## config.mk

```make
export PLATFORM = ihp-sg13g2
export DESIGN_NAME = multiword_add_ctrl
export DESIGN_NICKNAME = d
export VERILOG_FILES = /design/src/rtl/multiword_add_ctrl.sv
export SDC_FILE = /design/constraint.sdc
export NUM_CORES = 1
export LEC_CHECK = 0
export BUFFER_PORTS_ARGS = -buffer_cell sg13g2_buf_2
export CAP_MARGIN = 30
export CORE_ASPECT_RATIO = 2
export CORE_MARGIN = 22
export CORE_UTILIZATION = 48
export DETAILED_ROUTE_END_ITERATION = 8
export HOLD_SLACK_MARGIN = 0.12
export PLACE_DENSITY = 0.78
export SLEW_MARGIN = 20
export SYNTH_ARGS = -nofsm -noshare
export SYNTH_HDL_FRONTEND = slang
export SYNTH_SLANG_ARGS = --single-unit
```

## constraint.sdc

```tcl
create_clock -name clk -period 6.8 [get_ports clk]
set_input_delay 0.68 -clock clk [delete_from_list [all_inputs] [get_ports clk]]
set_output_delay 0.68 -clock clk [all_outputs]
set_load 0.01 [all_outputs]
```

## src/rtl/multiword_add_ctrl.sv

```systemverilog
// Multi-word adder sequencer: streams WORDS operand words through one external
// WIDTH-bit combinational adder, rippling the carry word by word.
module multiword_add_ctrl #(
   parameter int WIDTH = 32,
   parameter int WORDS = 4
) (
   input  logic                   clk,
   input  logic                   rst,
   input  logic                   req_valid,
   output logic                   req_ready,
   input  logic [WIDTH*WORDS-1:0] req_a,
   input  logic [WIDTH*WORDS-1:0] req_b,
   input  logic                   req_cin,
   output logic [WIDTH-1:0]       add_a,
   output logic [WIDTH-1:0]       add_b,
   output logic                   add_cin,
   input  logic [WIDTH-1:0]       add_s,
   input  logic                   add_cout,
   output logic                   rsp_valid,
   input  logic                   rsp_ready,
   output logic [WIDTH*WORDS-1:0] rsp_s,
   output logic                   rsp_cout,
   output logic                   busy
);
   // state  | meaning
   // S_IDLE | waiting for a request, req_ready high
   // S_RUN  | one operand word per cycle through the external adder
   // S_DONE | result held on rsp_* until the consumer takes it

   localparam int TW = WIDTH * WORDS;
   localparam int IW = (WORDS > 1) ? $clog2(WORDS) : 1;
   localparam logic [IW-1:0] IDX_LAST = IW'(WORDS - 1);

   typedef enum logic [1:0] {
      S_IDLE = 2'd0,
      S_RUN  = 2'd1,
      S_DONE = 2'd2
   } state_t;

   state_t          state_q, state_d;
   logic [TW-1:0]   a_q, a_d;
   logic [TW-1:0]   b_q, b_d;
   logic [TW-1:0]   sum_q, sum_d;
   logic            carry_q, carry_d;
   logic            cout_q, cout_d;
   logic [IW-1:0]   idx_q, idx_d;
   logic [WIDTH-1:0] a_word, b_word;

   always_comb begin
      a_word = '0;
      b_word = '0;
      for (int k = 0; k < WORDS; k++) begin
         if (idx_q == IW'(k)) begin
            a_word = a_q[k*WIDTH +: WIDTH];
            b_word = b_q[k*WIDTH +: WIDTH];
         end
      end
   end

   always_comb begin
      state_d = state_q;
      a_d     = a_q;
      b_d     = b_q;
      sum_d   = sum_q;
      carry_d = carry_q;
      cout_d  = cout_q;
      idx_d   = idx_q;
      case (state_q)
         S_IDLE: begin
            if (req_valid) begin
               a_d     = req_a;
               b_d     = req_b;
               carry_d = req_cin;
               idx_d   = '0;
               state_d = S_RUN;
            end
         end
         S_RUN: begin
            for (int k = 0; k < WORDS; k++) begin
               if (idx_q == IW'(k)) sum_d[k*WIDTH +: WIDTH] = add_s;
            end
            // idx stops at the last word; the final carry becomes rsp_cout
            if (idx_q == IDX_LAST) begin
               cout_d  = add_cout;
               state_d = S_DONE;
            end else begin
               carry_d = add_cout;
               idx_d   = idx_q + 1'b1;
            end
         end
         S_DONE: begin
            if (rsp_ready) state_d = S_IDLE;
         end
         default: state_d = S_IDLE;
      endcase
   end

   always_ff @(posedge clk or posedge rst) begin
      if (rst) begin
         state_q <= S_IDLE;
         a_q     <= '0;
         b_q     <= '0;
         sum_q   <= '0;
         carry_q <= 1'b0;
         cout_q  <= 1'b0;
         idx_q   <= '0;
      end else begin
         state_q <= state_d;
         a_q     <= a_d;
         b_q     <= b_d;
         sum_q   <= sum_d;
         carry_q <= carry_d;
         cout_q  <= cout_d;
         idx_q   <= idx_d;
      end
   end

   // rst gates req_ready so nothing can look accepted while reset is held
   assign req_ready = (state_q == S_IDLE) && !rst;
   assign add_a     = (state_q == S_RUN) ? a_word : '0;
   assign add_b     = (state_q == S_RUN) ? b_word : '0;
   assign add_cin   = (state_q == S_RUN) ? carry_q : 1'b0;
   assign rsp_valid = (state_q == S_DONE);
   assign rsp_s     = sum_q;
   assign rsp_cout  = cout_q;
   assign busy      = (state_q != S_IDLE);

endmodule

```

## ihp-sg13g2_excerpts/config.mk

```make
# From ihp-sg13g2/config.mk (excerpt)
# The design's config.mk overrides what is set with ?=.
export DONT_USE_CELLS += \
sg13g2_lgcp_1 \
sg13g2_sighold \
sg13g2_slgcp_1 \
sg13g2_dfrbp_2
export MIN_ROUTING_LAYER    ?= Metal2
export MAX_ROUTING_LAYER    ?= Metal5
```

## ihp-sg13g2_excerpts/tech.lef

```lef
# From ihp-sg13g2/lef/sg13g2_tech.lef (excerpt)
LAYER Metal1
  TYPE ROUTING ;
  DIRECTION HORIZONTAL ;
  PITCH 0.42 ;
  WIDTH 0.16 ;
END Metal1
LAYER Metal2
  TYPE ROUTING ;
  DIRECTION VERTICAL ;
  PITCH 0.48 ;
  WIDTH 0.20 ;
END Metal2
LAYER Metal3
  TYPE ROUTING ;
  DIRECTION HORIZONTAL ;
  PITCH 0.42 ;
  WIDTH 0.20 ;
END Metal3
LAYER Metal4
  TYPE ROUTING ;
  DIRECTION VERTICAL ;
  PITCH 0.48 ;
  WIDTH 0.20 ;
END Metal4
LAYER Metal5
  TYPE ROUTING ;
  DIRECTION HORIZONTAL ;
  PITCH 0.42 ;
  WIDTH 0.20 ;
END Metal5
# From ihp-sg13g2/lef/sg13g2_stdcell.lef (excerpt)
SITE CoreSite
  CLASS CORE ;
  SIZE 0.48 BY 3.78 ;
END CoreSite
```

## ihp-sg13g2_excerpts/setRC.tcl

```tcl
# From ihp-sg13g2/setRC.tcl (excerpt)
# Resistance in kohm and capacitance in pF, per um of wire. Final timing uses extracted values instead.
set_layer_rc -layer Metal2 -resistance 2.53519E-03 -capacitance 1.69121E-04
set_layer_rc -layer Metal3 -resistance 1.54329E-03 -capacitance 1.82832E-04
set_layer_rc -layer Metal4 -resistance 6.31424E-04 -capacitance 1.66454E-04
set_layer_rc -layer Metal5 -resistance 6.84051E-04 -capacitance 8.57431E-05
set_wire_rc -signal -resistance 2.07259E-03 -capacitance 1.73072E-04
set_wire_rc -clock -resistance 2.48603E-03 -capacitance 1.44812E-04
```

## ihp-sg13g2_excerpts/cells.lib

```liberty
/* Parts of the Liberty data used for synthesis and timing (excerpt, values as in the source). It
   holds, for a selection of cell families, the type with the most total area after synthesis of run
   1. It also covers part of the worst setup path after layout of run 1. Delay tables are given for
   some arcs of that path. Where several tables fit an arc's edges, the slowest sets its delay;
   tables that set no delay on this path are left out. The other tables are samples, cut to their
   first index points. Other cells, attributes and tables are omitted. */
/* ihp-sg13g2/lib/sg13g2_stdcell_typ_1p20V_25C.lib */
library (sg13g2_stdcell_typ_1p20V_25C) {
  delay_model : table_lookup;
  capacitive_load_unit (1,pf);
  leakage_power_unit : "1pW";
  time_unit : "1ns";
  voltage_unit : "1V";
  nom_temperature : 25;
  nom_voltage : 1.2;
  operating_conditions (sg13g2_stdcell_typ_1p20V_25C) {
    process : 1;
    temperature : 25;
    voltage : 1.2;
  }
  lu_table_template (TIMING_DELAY_7x7ds1) {
    variable_1 : input_net_transition;
    variable_2 : total_output_net_capacitance;
  }
  power_lut_template (passive_POWER_7x1ds1) {
    variable_1 : input_transition_time;
  }
  cell (sg13g2_and2_1) {
    area : 9.072;
    cell_leakage_power : 137.61;
    pin (X) {
      direction : "output";
      function : "(A*B)";
      max_capacitance : 0.3;
      timing () {
        related_pin : "B";
        timing_sense : positive_unate;
        timing_type : combinational;
        cell_fall (TIMING_DELAY_7x7ds1) {
          index_1 ("0.0186, 0.0966, 0.174, 0.3294, 0.6408, 1.263, 2.5074");
          index_2 ("0.001, 0.0234, 0.039, 0.0648, 0.108, 0.18, 0.3");
          values ( \
            "0.0614448, 0.117965, 0.153018, 0.210706, 0.306659, 0.466508, 0.732921", \
            "0.0973659, 0.155017, 0.190214, 0.247848, 0.344, 0.503835, 0.770086", \
            "0.120862, 0.179861, 0.215178, 0.272913, 0.36892, 0.528953, 0.795142", \
            "0.154212, 0.216689, 0.252002, 0.309939, 0.406068, 0.566132, 0.832455", \
            "0.199945, 0.269128, 0.304506, 0.362277, 0.458214, 0.618285, 0.88465", \
            "0.256306, 0.336777, 0.373573, 0.431159, 0.526749, 0.68673, 0.952606", \
            "0.325908, 0.424188, 0.463893, 0.524454, 0.62005, 0.77953, 1.04597" \
          );
        }
      }
    }
    pin (A) {
      direction : "input";
      capacitance : 0.00254256;
      rise_capacitance : 0.00254437;
      fall_capacitance : 0.00254074;
    }
    pin (B) {
      direction : "input";
      capacitance : 0.00253612;
      rise_capacitance : 0.0025895;
      fall_capacitance : 0.00248274;
    }
  }
  cell (sg13g2_buf_2) {
    area : 9.072;
    pin (X) {
      direction : "output";
      function : "A";
      max_capacitance : 0.6;
      timing () {
        related_pin : "A";
        timing_sense : positive_unate;
        timing_type : combinational;
        cell_fall (TIMING_DELAY_7x7ds1) {
          index_1 ("0.0186, 0.0966, 0.174, 0.3294, 0.6408, 1.263, 2.5074");
          index_2 ("0.001, 0.0468, 0.078, 0.1296, 0.216, 0.36, 0.6");
          values ( \
            "0.0610477, 0.122568, 0.157706, 0.215185, 0.311077, 0.470558, 0.736255", \
            "0.0973287, 0.160149, 0.195372, 0.252816, 0.348678, 0.508213, 0.773823", \
            "0.121182, 0.185907, 0.221283, 0.278717, 0.374545, 0.533945, 0.799671", \
            "0.154834, 0.224317, 0.259635, 0.317004, 0.4127, 0.572011, 0.837483", \
            "0.200369, 0.278554, 0.314848, 0.371552, 0.466412, 0.625818, 0.890958", \
            "0.25536, 0.348347, 0.386094, 0.442896, 0.537948, 0.696205, 0.961124", \
            "0.323575, 0.436744, 0.478766, 0.539276, 0.635419, 0.794093, 1.05872" \
          );
        }
      }
    }
    pin (A) {
      direction : "input";
      capacitance : 0.00261926;
      rise_capacitance : 0.002663;
      fall_capacitance : 0.00257552;
    }
  }
  cell (sg13g2_buf_8) {
    area : 23.5872;
    cell_leakage_power : 692.69;
    pin (X) {
      direction : "output";
      function : "A";
      max_capacitance : 2.4;
    }
    pin (A) {
      direction : "input";
      capacitance : 0.00856578;
      rise_capacitance : 0.00870885;
      fall_capacitance : 0.00842272;
    }
  }
  cell (sg13g2_dfrbpq_1) {
    area : 48.9888;
    cell_leakage_power : 510.516;
    pin (Q) {
      direction : "output";
      function : "IQ";
      max_capacitance : 0.3;
    }
    pin (CLK) {
      direction : "input";
      capacitance : 0.00276968;
      rise_capacitance : 0.00296935;
      fall_capacitance : 0.00253673;
      internal_power () {
        rise_power (passive_POWER_7x1ds1) {
          index_1 ("0.0186, 0.0966");
          values ( \
            "0.0110468, 0.0106605" \
          );
        }
      }
    }
    pin (D) {
      direction : "input";
      capacitance : 0.00141962;
      rise_capacitance : 0.00140953;
      fall_capacitance : 0.00142972;
    }
    pin (RESET_B) {
      direction : "input";
      capacitance : 0.00508666;
      rise_capacitance : 0.00509659;
      fall_capacitance : 0.00507838;
    }
    ff (IQ,IQN) {
      clear : "RESET_B'";
      clocked_on : "CLK";
      next_state : "D";
    }
  }
  cell (sg13g2_inv_1) {
    area : 5.4432;
    cell_leakage_power : 63.0032;
    pin (Y) {
      direction : "output";
      function : "!(A)";
      max_capacitance : 0.3;
    }
    pin (A) {
      direction : "input";
      capacitance : 0.00286745;
      rise_capacitance : 0.0029192;
      fall_capacitance : 0.00281571;
    }
  }
  cell (sg13g2_mux2_1) {
    area : 18.144;
    cell_leakage_power : 246.339;
    pin (X) {
      direction : "output";
      function : "(!S*A0)+(S*A1)";
      max_capacitance : 0.3;
    }
    pin (A0) {
      direction : "input";
      capacitance : 0.00278055;
      rise_capacitance : 0.00282301;
      fall_capacitance : 0.00273808;
    }
    pin (A1) {
      direction : "input";
      capacitance : 0.00288461;
      rise_capacitance : 0.0029269;
      fall_capacitance : 0.00284232;
    }
    pin (S) {
      direction : "input";
      capacitance : 0.00505031;
      rise_capacitance : 0.00509659;
      fall_capacitance : 0.00500403;
    }
  }
  cell (sg13g2_mux4_1) {
    area : 38.1024;
    pin (X) {
      direction : "output";
      function : "(A0*(!S0*!S1))+(A1*(S0*!S1))+(A2*(!S0*S1))+(A3*(S0*S1))";
      max_capacitance : 0.3;
      timing () {
        related_pin : "S1";
        timing_sense : negative_unate;
        timing_type : combinational;
        when : "(A1 * !A3 * S0)";
        cell_fall (TIMING_DELAY_7x7ds1) {
          index_1 ("0.0186, 0.0966, 0.174, 0.3294, 0.6408, 1.263, 2.5074");
          index_2 ("0.001, 0.0234, 0.039, 0.0648, 0.108, 0.18, 0.3");
          values ( \
            "0.107335, 0.187315, 0.227219, 0.287446, 0.384481, 0.543866, 0.80927", \
            "0.141587, 0.220567, 0.259993, 0.320431, 0.41745, 0.577123, 0.842188", \
            "0.163688, 0.241839, 0.280922, 0.340915, 0.43775, 0.597449, 0.862538", \
            "0.193455, 0.271671, 0.310707, 0.370411, 0.466713, 0.625629, 0.890644", \
            "0.236047, 0.31412, 0.353356, 0.413523, 0.509486, 0.668014, 0.932278", \
            "0.292444, 0.372149, 0.411528, 0.471952, 0.568564, 0.727565, 0.991569", \
            "0.370403, 0.45045, 0.490468, 0.551979, 0.650204, 0.811769, 1.07779" \
          );
        }
      }
    }
    pin (A0) {
      direction : "input";
      capacitance : 0.0027824;
      rise_capacitance : 0.00282588;
      fall_capacitance : 0.00273892;
    }
    pin (A1) {
      direction : "input";
      capacitance : 0.00275974;
      rise_capacitance : 0.00280055;
      fall_capacitance : 0.00271894;
    }
    pin (A2) {
      direction : "input";
      capacitance : 0.00278105;
      rise_capacitance : 0.0028228;
      fall_capacitance : 0.0027393;
    }
    pin (A3) {
      direction : "input";
      capacitance : 0.00284281;
      rise_capacitance : 0.00288339;
      fall_capacitance : 0.00280222;
    }
    pin (S0) {
      direction : "input";
      capacitance : 0.00824878;
      rise_capacitance : 0.00983066;
      fall_capacitance : 0.0066669;
    }
    pin (S1) {
      direction : "input";
      capacitance : 0.00501805;
      rise_capacitance : 0.0050733;
      fall_capacitance : 0.0049628;
    }
  }
}
```

; The excerpt's cells in the synthesized netlist of run 1
[synth_cell_usage]
columns = cell_type, count, total_area_um2
row1 = dfrbpq_1, 390, 19105.6
row2 = mux2_1, 384, 6967.3
row3 = mux4_1, 64, 2438.6
row4 = and2_1, 66, 598.8
row5 = buf_8, 17, 401.0
row6 = buf_2, 23, 208.7
row7 = inv_1, 5, 27.2
row8 = types not in the excerpt (15), 49, 635.0
row9 = total, 998, 30382.1

; Cell delays on the worst setup path of the routed design of run 1
; Extracted parasitics: loads include the wires, and delays are computed at the effective capacitance, not at the whole load.
[layout_launch]
path_kind = register to output
launch_clock_arrival_ns = 0.2842
[layout_arcs]
columns = cell_type, arc, edges, input_wire_delay_ns, input_transition_ns, load_cap_pF, cell_delay_ns
row1 = dfrbpq_1, CLK to Q, rise to rise, 0.0000, 0.0248, 0.0178, 0.2081
row2 = buf_1, A to X, rise to rise, 0.0000, 0.0799, 0.0702, 0.2716
row3 = buf_1, A to X, rise to rise, 0.0013, 0.2893, 0.0412, 0.2434
row4 = buf_1, A to X, rise to rise, 0.0010, 0.1736, 0.0515, 0.2486
row5 = buf_1, A to X, rise to rise, 0.0010, 0.2146, 0.0817, 0.3399
row6 = buf_1, A to X, rise to rise, 0.0029, 0.3361, 0.0613, 0.3082
row7 = mux4_1, S1 to X, rise to fall, 0.0002, 0.2544, 0.0085, 0.2051
row8 = and2_1, B to X, fall to fall, 0.0002, 0.0605, 0.0043, 0.0890
row9 = buf_2, A to X, fall to fall, 0.0000, 0.0265, 0.0160, 0.0848
[layout_capture]
arrival_time_ns = 2.2899
required_time_ns = 6.1200
setup_slack_ns = 3.8301

==> results.json, run 1 <==
{
  "synth_warnings": 1,
  "finalWorstSetupSlack_ps": 3830,
  "cts_hold_buf": 0,
  "nets": 1920,
  "cp.arrival_ps": 2290,
  "postCtsSetupBuffers": 0,
  "path_class": "reg2out",
  "gp_congestion": 0.629,
  "grt_antenna_before_repair": 0,
  "grt_pass1_vias": 11700,
  "rows": 93,
  "slew_headroom_pct": 76.0,
  "worstPathRequired_ps": 6120,
  "cp_max_fo": 8,
  "hold_class": "reg2reg",
  "drt_iter0_drc": 503,
  "synthXorXnorAreaFrac_pct": 0,
  "synth-simple-area-share_pct": 2.49,
  "antennaDiodeCount": 0,
  "place_area_sq_mm": 0.0349,
  "dp_cells": 1566,
  "layout-drive-gt1-share_pct": 34.4,
  "antenna_left": 0,
  "pre_cts_slack_ps": 4130,
  "area_growth_pct": 24.5,
  "final_common_cell": "buf_2",
  "status": "finished, final reports clean",
  "ys_seq_area_share_pct": 62.9,
  "tns_ps": 0,
  "worstSetupStartpointType": "flip-flop",
  "wl_metal2_microns": 36300,
  "stdcell_area_sq_mm": 0.0378,
  "clock-skew-final_ps": 5.29,
  "synth_mux_area_share_pct": 31.1,
  "drc": 0,
  "numCtsBuffers": 58,
  "setup-violations-final": 0,
  "final_cell_mix": "buf_2 (490), dfrbpq_1 (390), mux2_1 (384)",
  "clk_latency_ps": 280,
  "io_buffers": 490,
  "slew_violations": 0,
  "num_tap_cells": 0,
  "routedWlPerCell_microns": 42.5,
  "dr.pass1.iters": 4,
  "r2r_end": "rsp_s[96]",
  "synth_comb_area_leader": "multiplexers",
  "grt_max_degree": 9,
  "grt_first_pass_wirelength_microns": 98700,
  "ff2ff_setup_slack_ps": 4640,
  "hpwl_microns": 57000,
  "wirelength_microns": 69300,
  "synth_cells": 998,
  "r2r_cells": 8,
  "maxCapViolCount": 0,
  "reg2reg_from": "state_q[0]",
  "post_synth_num_cell_types": 22,
  "floorplan.core_area_sq_mm": 0.0624,
  "vias": 10500,
  "routed_via_density": 6.42,
  "ir_drop_mv": 3.84,
  "power.density_mw_per_mm2": 270,
  "finalCriticalPeriod_ps": 2970,
  "hold_violations": 0,
  "end_kind": "output pin",
  "drv_fanout": 0,
  "clk_path_buf_depth": 3,
  "die_x_microns": 222,
  "p_leak_nw": 1880,
  "fp.dieArea_sq_mm": 0.0887,
  "grt_usage_pct": 10.1,
  "dieHeight_microns": 400,
  "tritoncts": "done",
  "synth_nets": 1292,
  "initial_core_util_pct": 48.7,
  "whs_ps": 312,
  "startpoint": "idx_q[1]",
  "synth.avg_cell_area_sq_um": 30.4,
  "routed-wl-metal3_microns": 32200,
  "syn_area_sq_mm": 0.0304,
  "ys.flop_type": "dfrbpq_1",
  "ios": 491,
  "endpoint": "add_b[16]",
  "holdCritStartpoint": "carry_q",
  "tightest_slew_ps": 601,
  "cts.clk_slew.worst_paths_ps": 30,
  "final_cells": 1632,
  "cts.repair.resized": 0,
  "clockRootBuffer": "buf_16",
  "htreeDepth": 3,
  "wl_metal4_microns": 756,
  "period_share_pct": 43.7,
  "fmax_mhz": 337,
  "cts_num_sinks": 390,
  "rsz0062_at_grt": "false",
  "synth-seq-cells": 390,
  "synth_compound_area_share_pct": 0.125,
  "overflow": 0
}
-- kinds of logic (layout without fill, tap and decap cells) --
| group | after synthesis | count (layout) |
|---|---|---|
| buffers and inverters | 73 | 707 |
| AND/OR/NAND/NOR | 82 | 82 |
| multiplexers | 450 | 450 |
| flip-flops | 390 | 390 |
| AO/OA/AOI/OAI | 3 | 3 |
-- critical path, stage by stage, from the launching register on --
cell and delay (ps):
dfrbpq_1 210, buf_1 270, buf_1 240, buf_1 250
buf_1 340, buf_1 310, mux4_1 210, and2_1 90
buf_2 80
-- synth_stat cells (2+ instances only) --
| cell type | number | area (sq um) |
|---|---|---|
| buf_2 | 23 | 209 |
| nor2_1 | 3 | 21.8 |
| nor3_1 | 2 | 18.1 |
| dfrbpq_1 | 390 | 19100 |
| nand2b_1 | 2 | 18.1 |
| and2_1 | 66 | 599 |
| inv_1 | 5 | 27.2 |
| buf_8 | 17 | 401 |
| and3_1 | 2 | 25.4 |
| buf_4 | 27 | 392 |
| mux4_1 | 64 | 2440 |
| nor2b_1 | 2 | 18.1 |
| nand2_1 | 2 | 14.5 |
| mux2_1 | 384 | 6970 |
| mux2_2 | 2 | 39.9 |
-- report_power, final --
group | internal [mW] | switching [mW] | total [mW]
Clock | 1.39 | 0.677 | 2.07
Combinational | 1.82 | 1.21 | 3.03
Sequential | 4.71 | 0.428 | 5.14
Total | 7.91 | 2.31 | 10.2
-- worst min-delay path by stage --
| stage | end | slack, ps | depth (start not counted) |
|---|---|---|---|
| after floorplan | carry_q | 280 | 2 |
| after global placement | carry_q | 300 | 2 |
| after detailed placement | carry_q | 300 | 2 |
| after CTS | carry_q | 310 | 2 |
| after global routing | rsp_s[85] | 320 | 1 |
| final | carry_q | 310 | 2 |
-- per-stage QoR --
step | utilization (%) | total power [mW]
after floorplan | - | 7.19
after global placement | 55.9 | 8.13
after detailed placement | 55.9 | 8.20
after CTS | 60.6 | 10.3
after global routing | 60.6 | 10.6
final | 60.6 | 10.2
-- per-layer routing --
layer   vias to the layer above  share of wire, %  global-route usage, %
Metal1                     5297                 -                      -
Metal2                     5063                52                   24.9
Metal3                      113                46                   16.3
Metal4                        2               1.1                  0.212
Metal5                        -            0.0087                      0
-- registers in the layout, indices dropped and copies added, names as in the netlist --
| signal | flops |
|---|---|
| a_q | 128 |
| b_q | 128 |
| carry_q | 1 |
| idx_q | 2 |
| rsp_cout | 1 |
| rsp_s | 128 |
| state_q | 2 |
-- final cells by class --
type	count	area, sq um
Fill cell	2878	24600
Sequential cell	390	19100
Multi-Input combinational cell	535	10200
Timing Repair Buffer	636	5500
Clock buffer	65	2950
Inverter	5	29.0
Clock inverter	1	7.26
Note: power is estimated with default switching activity, not from simulation.
==> run 2, diff against run 1 <==
==> constraint.sdc (replaced) <==
create_clock -name clk -period 2.67 [get_ports clk]
set_input_delay 0.267 -clock clk [delete_from_list [all_inputs] [get_ports clk]]
set_output_delay 0.267 -clock clk [all_outputs]
set_load 0.01 [all_outputs]
==> results.json, run 2 (synthesized netlist as in run 1, its figures left out) <==
{
  "status": "finished, final reports clean",
  "floorplan.core_area_sq_mm": 0.0624,
  "dieHeight_microns": 400,
  "grt_antenna_before_repair": 0,
  "routed_via_density": 6.23,
  "clk_latency_ps": 280,
  "worstPathRequired_ps": 2400,
  "power.density_mw_per_mm2": 673,
  "path_buf_inv": 4,
  "nets": 1994,
  "grt_max_degree": 9,
  "slew_violations": 0,
  "die_x_microns": 222,
  "cts_num_sinks": 390,
  "tightest_slew_ps": 489,
  "grt_pass1_vias": 11800,
  "final_common_cell": "buf_2",
  "clock-skew-final_ps": 7.61,
  "htreeDepth": 3,
  "metal4_usage_pct": 0.153,
  "slew_headroom_pct": 80.5,
  "drv_fanout": 0,
  "cts.repair.resized": 0,
  "overflow": 0,
  "io_buffers": 490,
  "ios": 491,
  "critPathTopFamily": "buffers and inverters",
  "cp.arrival_ps": 1820,
  "numCtsBuffers": 58,
  "end_kind": "output pin",
  "finalCriticalPeriod_ps": 2090,
  "drt_iter0_drc": 448,
  "clk_path_buf_depth": 3,
  "cp_max_fo": 8,
  "rows": 93,
  "clockRootBuffer": "buf_16",
  "wirelength_microns": 70400,
  "fillers": 2713,
  "maxCapViolCount": 0,
  "cts.clk_slew.worst_paths_ps": 20,
  "grt_first_pass_wirelength_microns": 98900,
  "antennaDiodeCount": 0,
  "fp.dieArea_sq_mm": 0.0887,
  "antenna_left": 0,
  "worstSetupStartpointType": "flip-flop",
  "ir_drop_mv": 6.96,
  "period_share_pct": 78.1,
  "metal3_usage_pct": 16.6,
  "num_tap_cells": 0,
  "dr.pass1.iters": 4,
  "final_util_pct": 62.3,
  "hold_class": "in2reg",
  "tritoncts": "done",
  "hpwl_microns": 57400,
  "setup-violations-final": 0,
  "grtUsagemetal2_pct": 24.8,
  "crit_slowest_cell": "dfrbpq_1",
  "hold_violations": 0,
  "initial_core_util_pct": 48.7,
  "area_growth_pct": 27.9,
  "gp_congestion": 0.625,
  "fmax_mhz": 479,
  "layout-drive-gt1-share_pct": 33.8,
  "routedWlPerCell_microns": 41.3,
  "grt_usage_pct": 10.2,
  "path_class": "reg2out",
  "vias": 10600,
  "tns_ps": 0,
  "postCtsSetupBuffers": 0,
  "final_cell_mix": "buf_2 (502), dfrbpq_1 (390), mux2_1 (384)",
  "drc": 0,
  "cp_cell_sequence": "buf_1, buf_1, buf_1, mux4_1, and2_1, buf_2",
  "cpPeakStageDelay_ps": 290,
  "cts_hold_buf": 0,
  "grt_busiest_layer": "Metal2",
  "whs_ps": 175,
  "cp_common_cell": "buf_1",
  "p_leak_nw": 1850,
  "rsz0062_at_grt": "false"
}
run 2: power by group:
group | total [mW] | internal, mW | switching, mW
logic | 7.84 | 4.72 | 3.12
registers | 13.1 | 12.0 | 1.07
clock network | 5.27 | 3.53 | 1.73
total | 26.2 | 20.2 | 5.92
run 2: per-stage QoR:
stage | area [sq um] | setup WS, ps | power (mW) | cells
2_1_floorplan | 30400 | 510 | 18.2 | 998
3_3_place_gp | 35100 | 906 | 20.8 | 1591
3_5_place_dp | 35100 | 842 | 20.9 | 1591
4_1_cts | 38100 | 522 | 26.2 | 1657
5_1_grt | 38900 | 395 | 27.2 | 1706
6_report | 38900 | 584 | 26.2 | 1706
run 2: per-layer routing:
metal   share of wire, %  vias up  wire [microns]
Metal5            0.0099        -               7
Metal4               1.7        4            1190
Metal3                47      136           32900
Metal2                52     5048           36400
Metal1                 -     5447               -
run 2: area by class of cell:
| type | instances | area, sq um | area share, % |
|---|---|---|---|
| clock buffers | 65 | 2950 | 7.59 |
| clock inverters | 1 | 7.26 | 0.0187 |
| inverters | 5 | 32.7 | 0.0840 |
| multi-input cells | 535 | 10200 | 26.3 |
| flip-flops and latches | 390 | 19100 | 49.2 |
| repair buffers | 710 | 6530 | 16.8 |
run 2: worst paths after layout:
check                           start    endpoint  slack, ps  depth (start not counted)
setup / recovery             idx_q[1]   add_b[16]        580                          6
max in group asynchronous         rst    a_q[103]       1420                          6
min in group asynchronous         rst  state_q[0]        410                          3
hold / removal             req_a[115]    a_q[115]        180                          2
setup reg to reg             idx_q[0]   rsp_s[57]        970                          6
hold reg to reg             rsp_s[58]   rsp_s[58]        310                          1
==> run 3, diff against run 2 <==
--- a/config.mk
+++ b/config.mk
@@ -5,11 +5,12 @@
 export SDC_FILE = /design/constraint.sdc
 export NUM_CORES = 1
 export LEC_CHECK = 0
+export ABC_AREA = 1
 export BUFFER_PORTS_ARGS = -buffer_cell sg13g2_buf_2
 export CAP_MARGIN = 30
 export CORE_ASPECT_RATIO = 2
 export CORE_MARGIN = 22
-export CORE_UTILIZATION = 48
+export CORE_UTILIZATION = 51
 export DETAILED_ROUTE_END_ITERATION = 8
 export HOLD_SLACK_MARGIN = 0.12
 export PLACE_DENSITY = 0.78
==> constraint.sdc (replaced) <==
create_clock -name clk -period 2.1 [get_ports clk]
set_input_delay 0.21 -clock clk [delete_from_list [all_inputs] [get_ports clk]]
set_output_delay 0.21 -clock clk [all_outputs]
set_load 0.01 [all_outputs]
==> results.json, run 3 <==
{
  "antenna_left": 0,
  "path_class": "reg2out",
  "end_kind": "output pin",
  "grt_pass1_vias": 19200,
  "ios": 491,
  "cts.clk_slew.worst_paths_ps": 20,
  "total_power_mw": 33.4,
  "worstPathRequired_ps": 1890,
  "place_area_sq_mm": 0.0384,
  "overflow": 0,
  "synth_compound_area_share_pct": 10.1,
  "ys_top_cells_by_count": "nand2_1 (523), dfrbpq_1 (390), o21ai_1 (355), inv_1 (292), nand3_1 (195)",
  "p_leak_nw": 1820,
  "antennaDiodeCount": 0,
  "ir_drop_mv": 23.4,
  "tritoncts": "done",
  "numCtsBuffers": 58,
  "dr.pass1.iters": 5,
  "clk_path_buf_depth": 3,
  "synthXorXnorAreaFrac_pct": 0,
  "finalCriticalPeriod_ps": 1960,
  "synth_comb_area_leader": "simple AND/OR/NAND/NOR gates",
  "drt_iter0_drc": 1554,
  "hold_class": "in2reg",
  "ys_seq_area_share_pct": 55.2,
  "yosysMostFrequentCell": "nand2_1",
  "htreeDepth": 3,
  "tns_ps": 0,
  "wirelength_microns": 103000,
  "hold_violations": 0,
  "synth_top_area_share_pct": 55.2,
  "synth-simple-area-share_pct": 21.4,
  "grt_max_degree": 9,
  "gp_congestion": 0.614,
  "synth-seq-cells": 390,
  "final_util_pct": 67.6,
  "synth_mux_area_share_pct": 0,
  "stdcell_area_sq_mm": 0.0455,
  "rsz0062_at_grt": "true",
  "clock-skew-final_ps": 5.13,
  "synth_cells": 2142,
  "layout-drive-gt1-share_pct": 20.8,
  "maxCapViolCount": 0,
  "clockRootBuffer": "buf_16",
  "num_tap_cells": 0,
  "final_cells": 3114,
  "routedWlPerCell_microns": 33.2,
  "slew_headroom_pct": 85.5,
  "ys.flop_type": "dfrbpq_1",
  "setup-violations-final": 0,
  "routed_via_density": 6.29,
  "period_share_pct": 93.1,
  "final_cell_mix": "nand2_1 (523), buf_2 (512), dfrbpq_1 (390)",
  "cp_max_fo": 8,
  "drc": 0,
  "synth.avg_cell_area_sq_um": 16.2,
  "fmax_mhz": 511,
  "clk_latency_ps": 290,
  "fp.dieArea_sq_mm": 0.0941,
  "synth_top_area_cell": "dfrbpq_1",
  "synth_warnings": 1,
  "grt_antenna_before_repair": 0,
  "initial_core_util_pct": 51.3,
  "floorplan.core_area_sq_mm": 0.0674,
  "final_common_cell": "nand2_1",
  "io_buffers": 490,
  "dp_cells": 2790,
  "die_x_microns": 228,
  "synth.area.top_cells": "dfrbpq_1 (55%), nand2_1 (11%), o21ai_1 (9.3%)",
  "power.density_mw_per_mm2": 733,
  "cts_num_sinks": 390,
  "post_synth_num_cell_types": 18,
  "dieHeight_microns": 412,
  "grt_usage_pct": 14.2,
  "synth_nets": 2436,
  "grt_first_pass_wirelength_microns": 151000,
  "worstSetupStartpointType": "flip-flop",
  "tightest_slew_ps": 364,
  "syn_area_sq_mm": 0.0346,
  "slew_violations": 0,
  "hpwl_microns": 69900,
  "cp.arrival_ps": 1750,
  "drv_fanout": 0,
  "status": "finished, final reports clean",
  "vias": 19600,
  "area_growth_pct": 31.6,
  "nets": 3402,
  "rows": 97
}
## run 3: cell types whose count changed after synthesis, sizes merged, moves of 100 or more
cell	previous run	this run
nand3	0	195
mux2	386	0
o21ai	0	355
nand2	2	560
nor2	4	104
inv	5	295
## run 3: cell families (layout without fill, tap and decap cells)
kind of cell / count (synthesis) / count (layout)
buffers and inverters: 440 / 1412
AO/OA/AOI/OAI: 387 / 387
AND/OR/NAND/NOR: 925 / 925
flip-flops: 390 / 390
## run 3: cell type report
type | instances | area, sq um
sequential | 390 | 19100
clock buffer | 65 | 2950
fill | 2839 | 21900
clock inverter | 1 | 7.26
multi-input combinational | 1312 | 10900
inverter | 295 | 1620
timing repair buffer | 1051 | 10900
## run 3: worst max-delay path: stages (launching register included)
cell,delay (ps)
dfrbpq_1,270
buf_4,180
buf_1,160
buf_1,180
buf_1,190
nand3_1,120
nand2_1,70
nor2_1,50
nor2b_1,100
buf_2,130
## run 3: per-layer routing
layer / vias up / wire length [microns] / global-route usage, % / part of all wire, %
Metal2: 9374 / 50400 / 36.0 / 49
Metal3: 1200 / 43200 / 20.3 / 42
Metal5: - / 88 / 0 / 0.085
Metal1: 8983 / - / - / -
Metal4: 19 / 9650 / 2.12 / 9.3
## run 3: path summary, 6_finish.rpt
kind | start | endpoint | slack [ps] | cells after the start
hold reg to reg | rsp_s[68] | rsp_s[68] | 290 | 2
hold / removal | req_b[57] | b_q[57] | 150 | 3
min in group asynchronous | rst | rsp_s[61] | 280 | 3
max in group asynchronous | rst | a_q[50] | 1090 | 5
setup reg to reg | state_q[0] | a_q[55] | 490 | 8
setup / recovery | idx_q[1] | add_b[22] | 140 | 9
## run 3: stage by stage
stage,setup slack [ps],hold WS (ps)
after floorplan,826,267
after global placement,487,277
after detailed placement,413,280
after CTS,67.8,120
after global routing,-21.8,122
final,144,150
## run 3: where the power goes
part,total [mW],internal [mW],switching (mW)
registers,16.5,15.0,1.50
clock network,6.80,4.50,2.30
logic,10.1,3.95,6.19
## run 3: repair_timing
action | in CTS | in global routing
hold buffers | 256 | 2
setup endpoints to repair | 0 | 28
resized for setup | 0 | 9
setup buffers | 0 | 0
endpoints found under the hold margin | 260 | 2
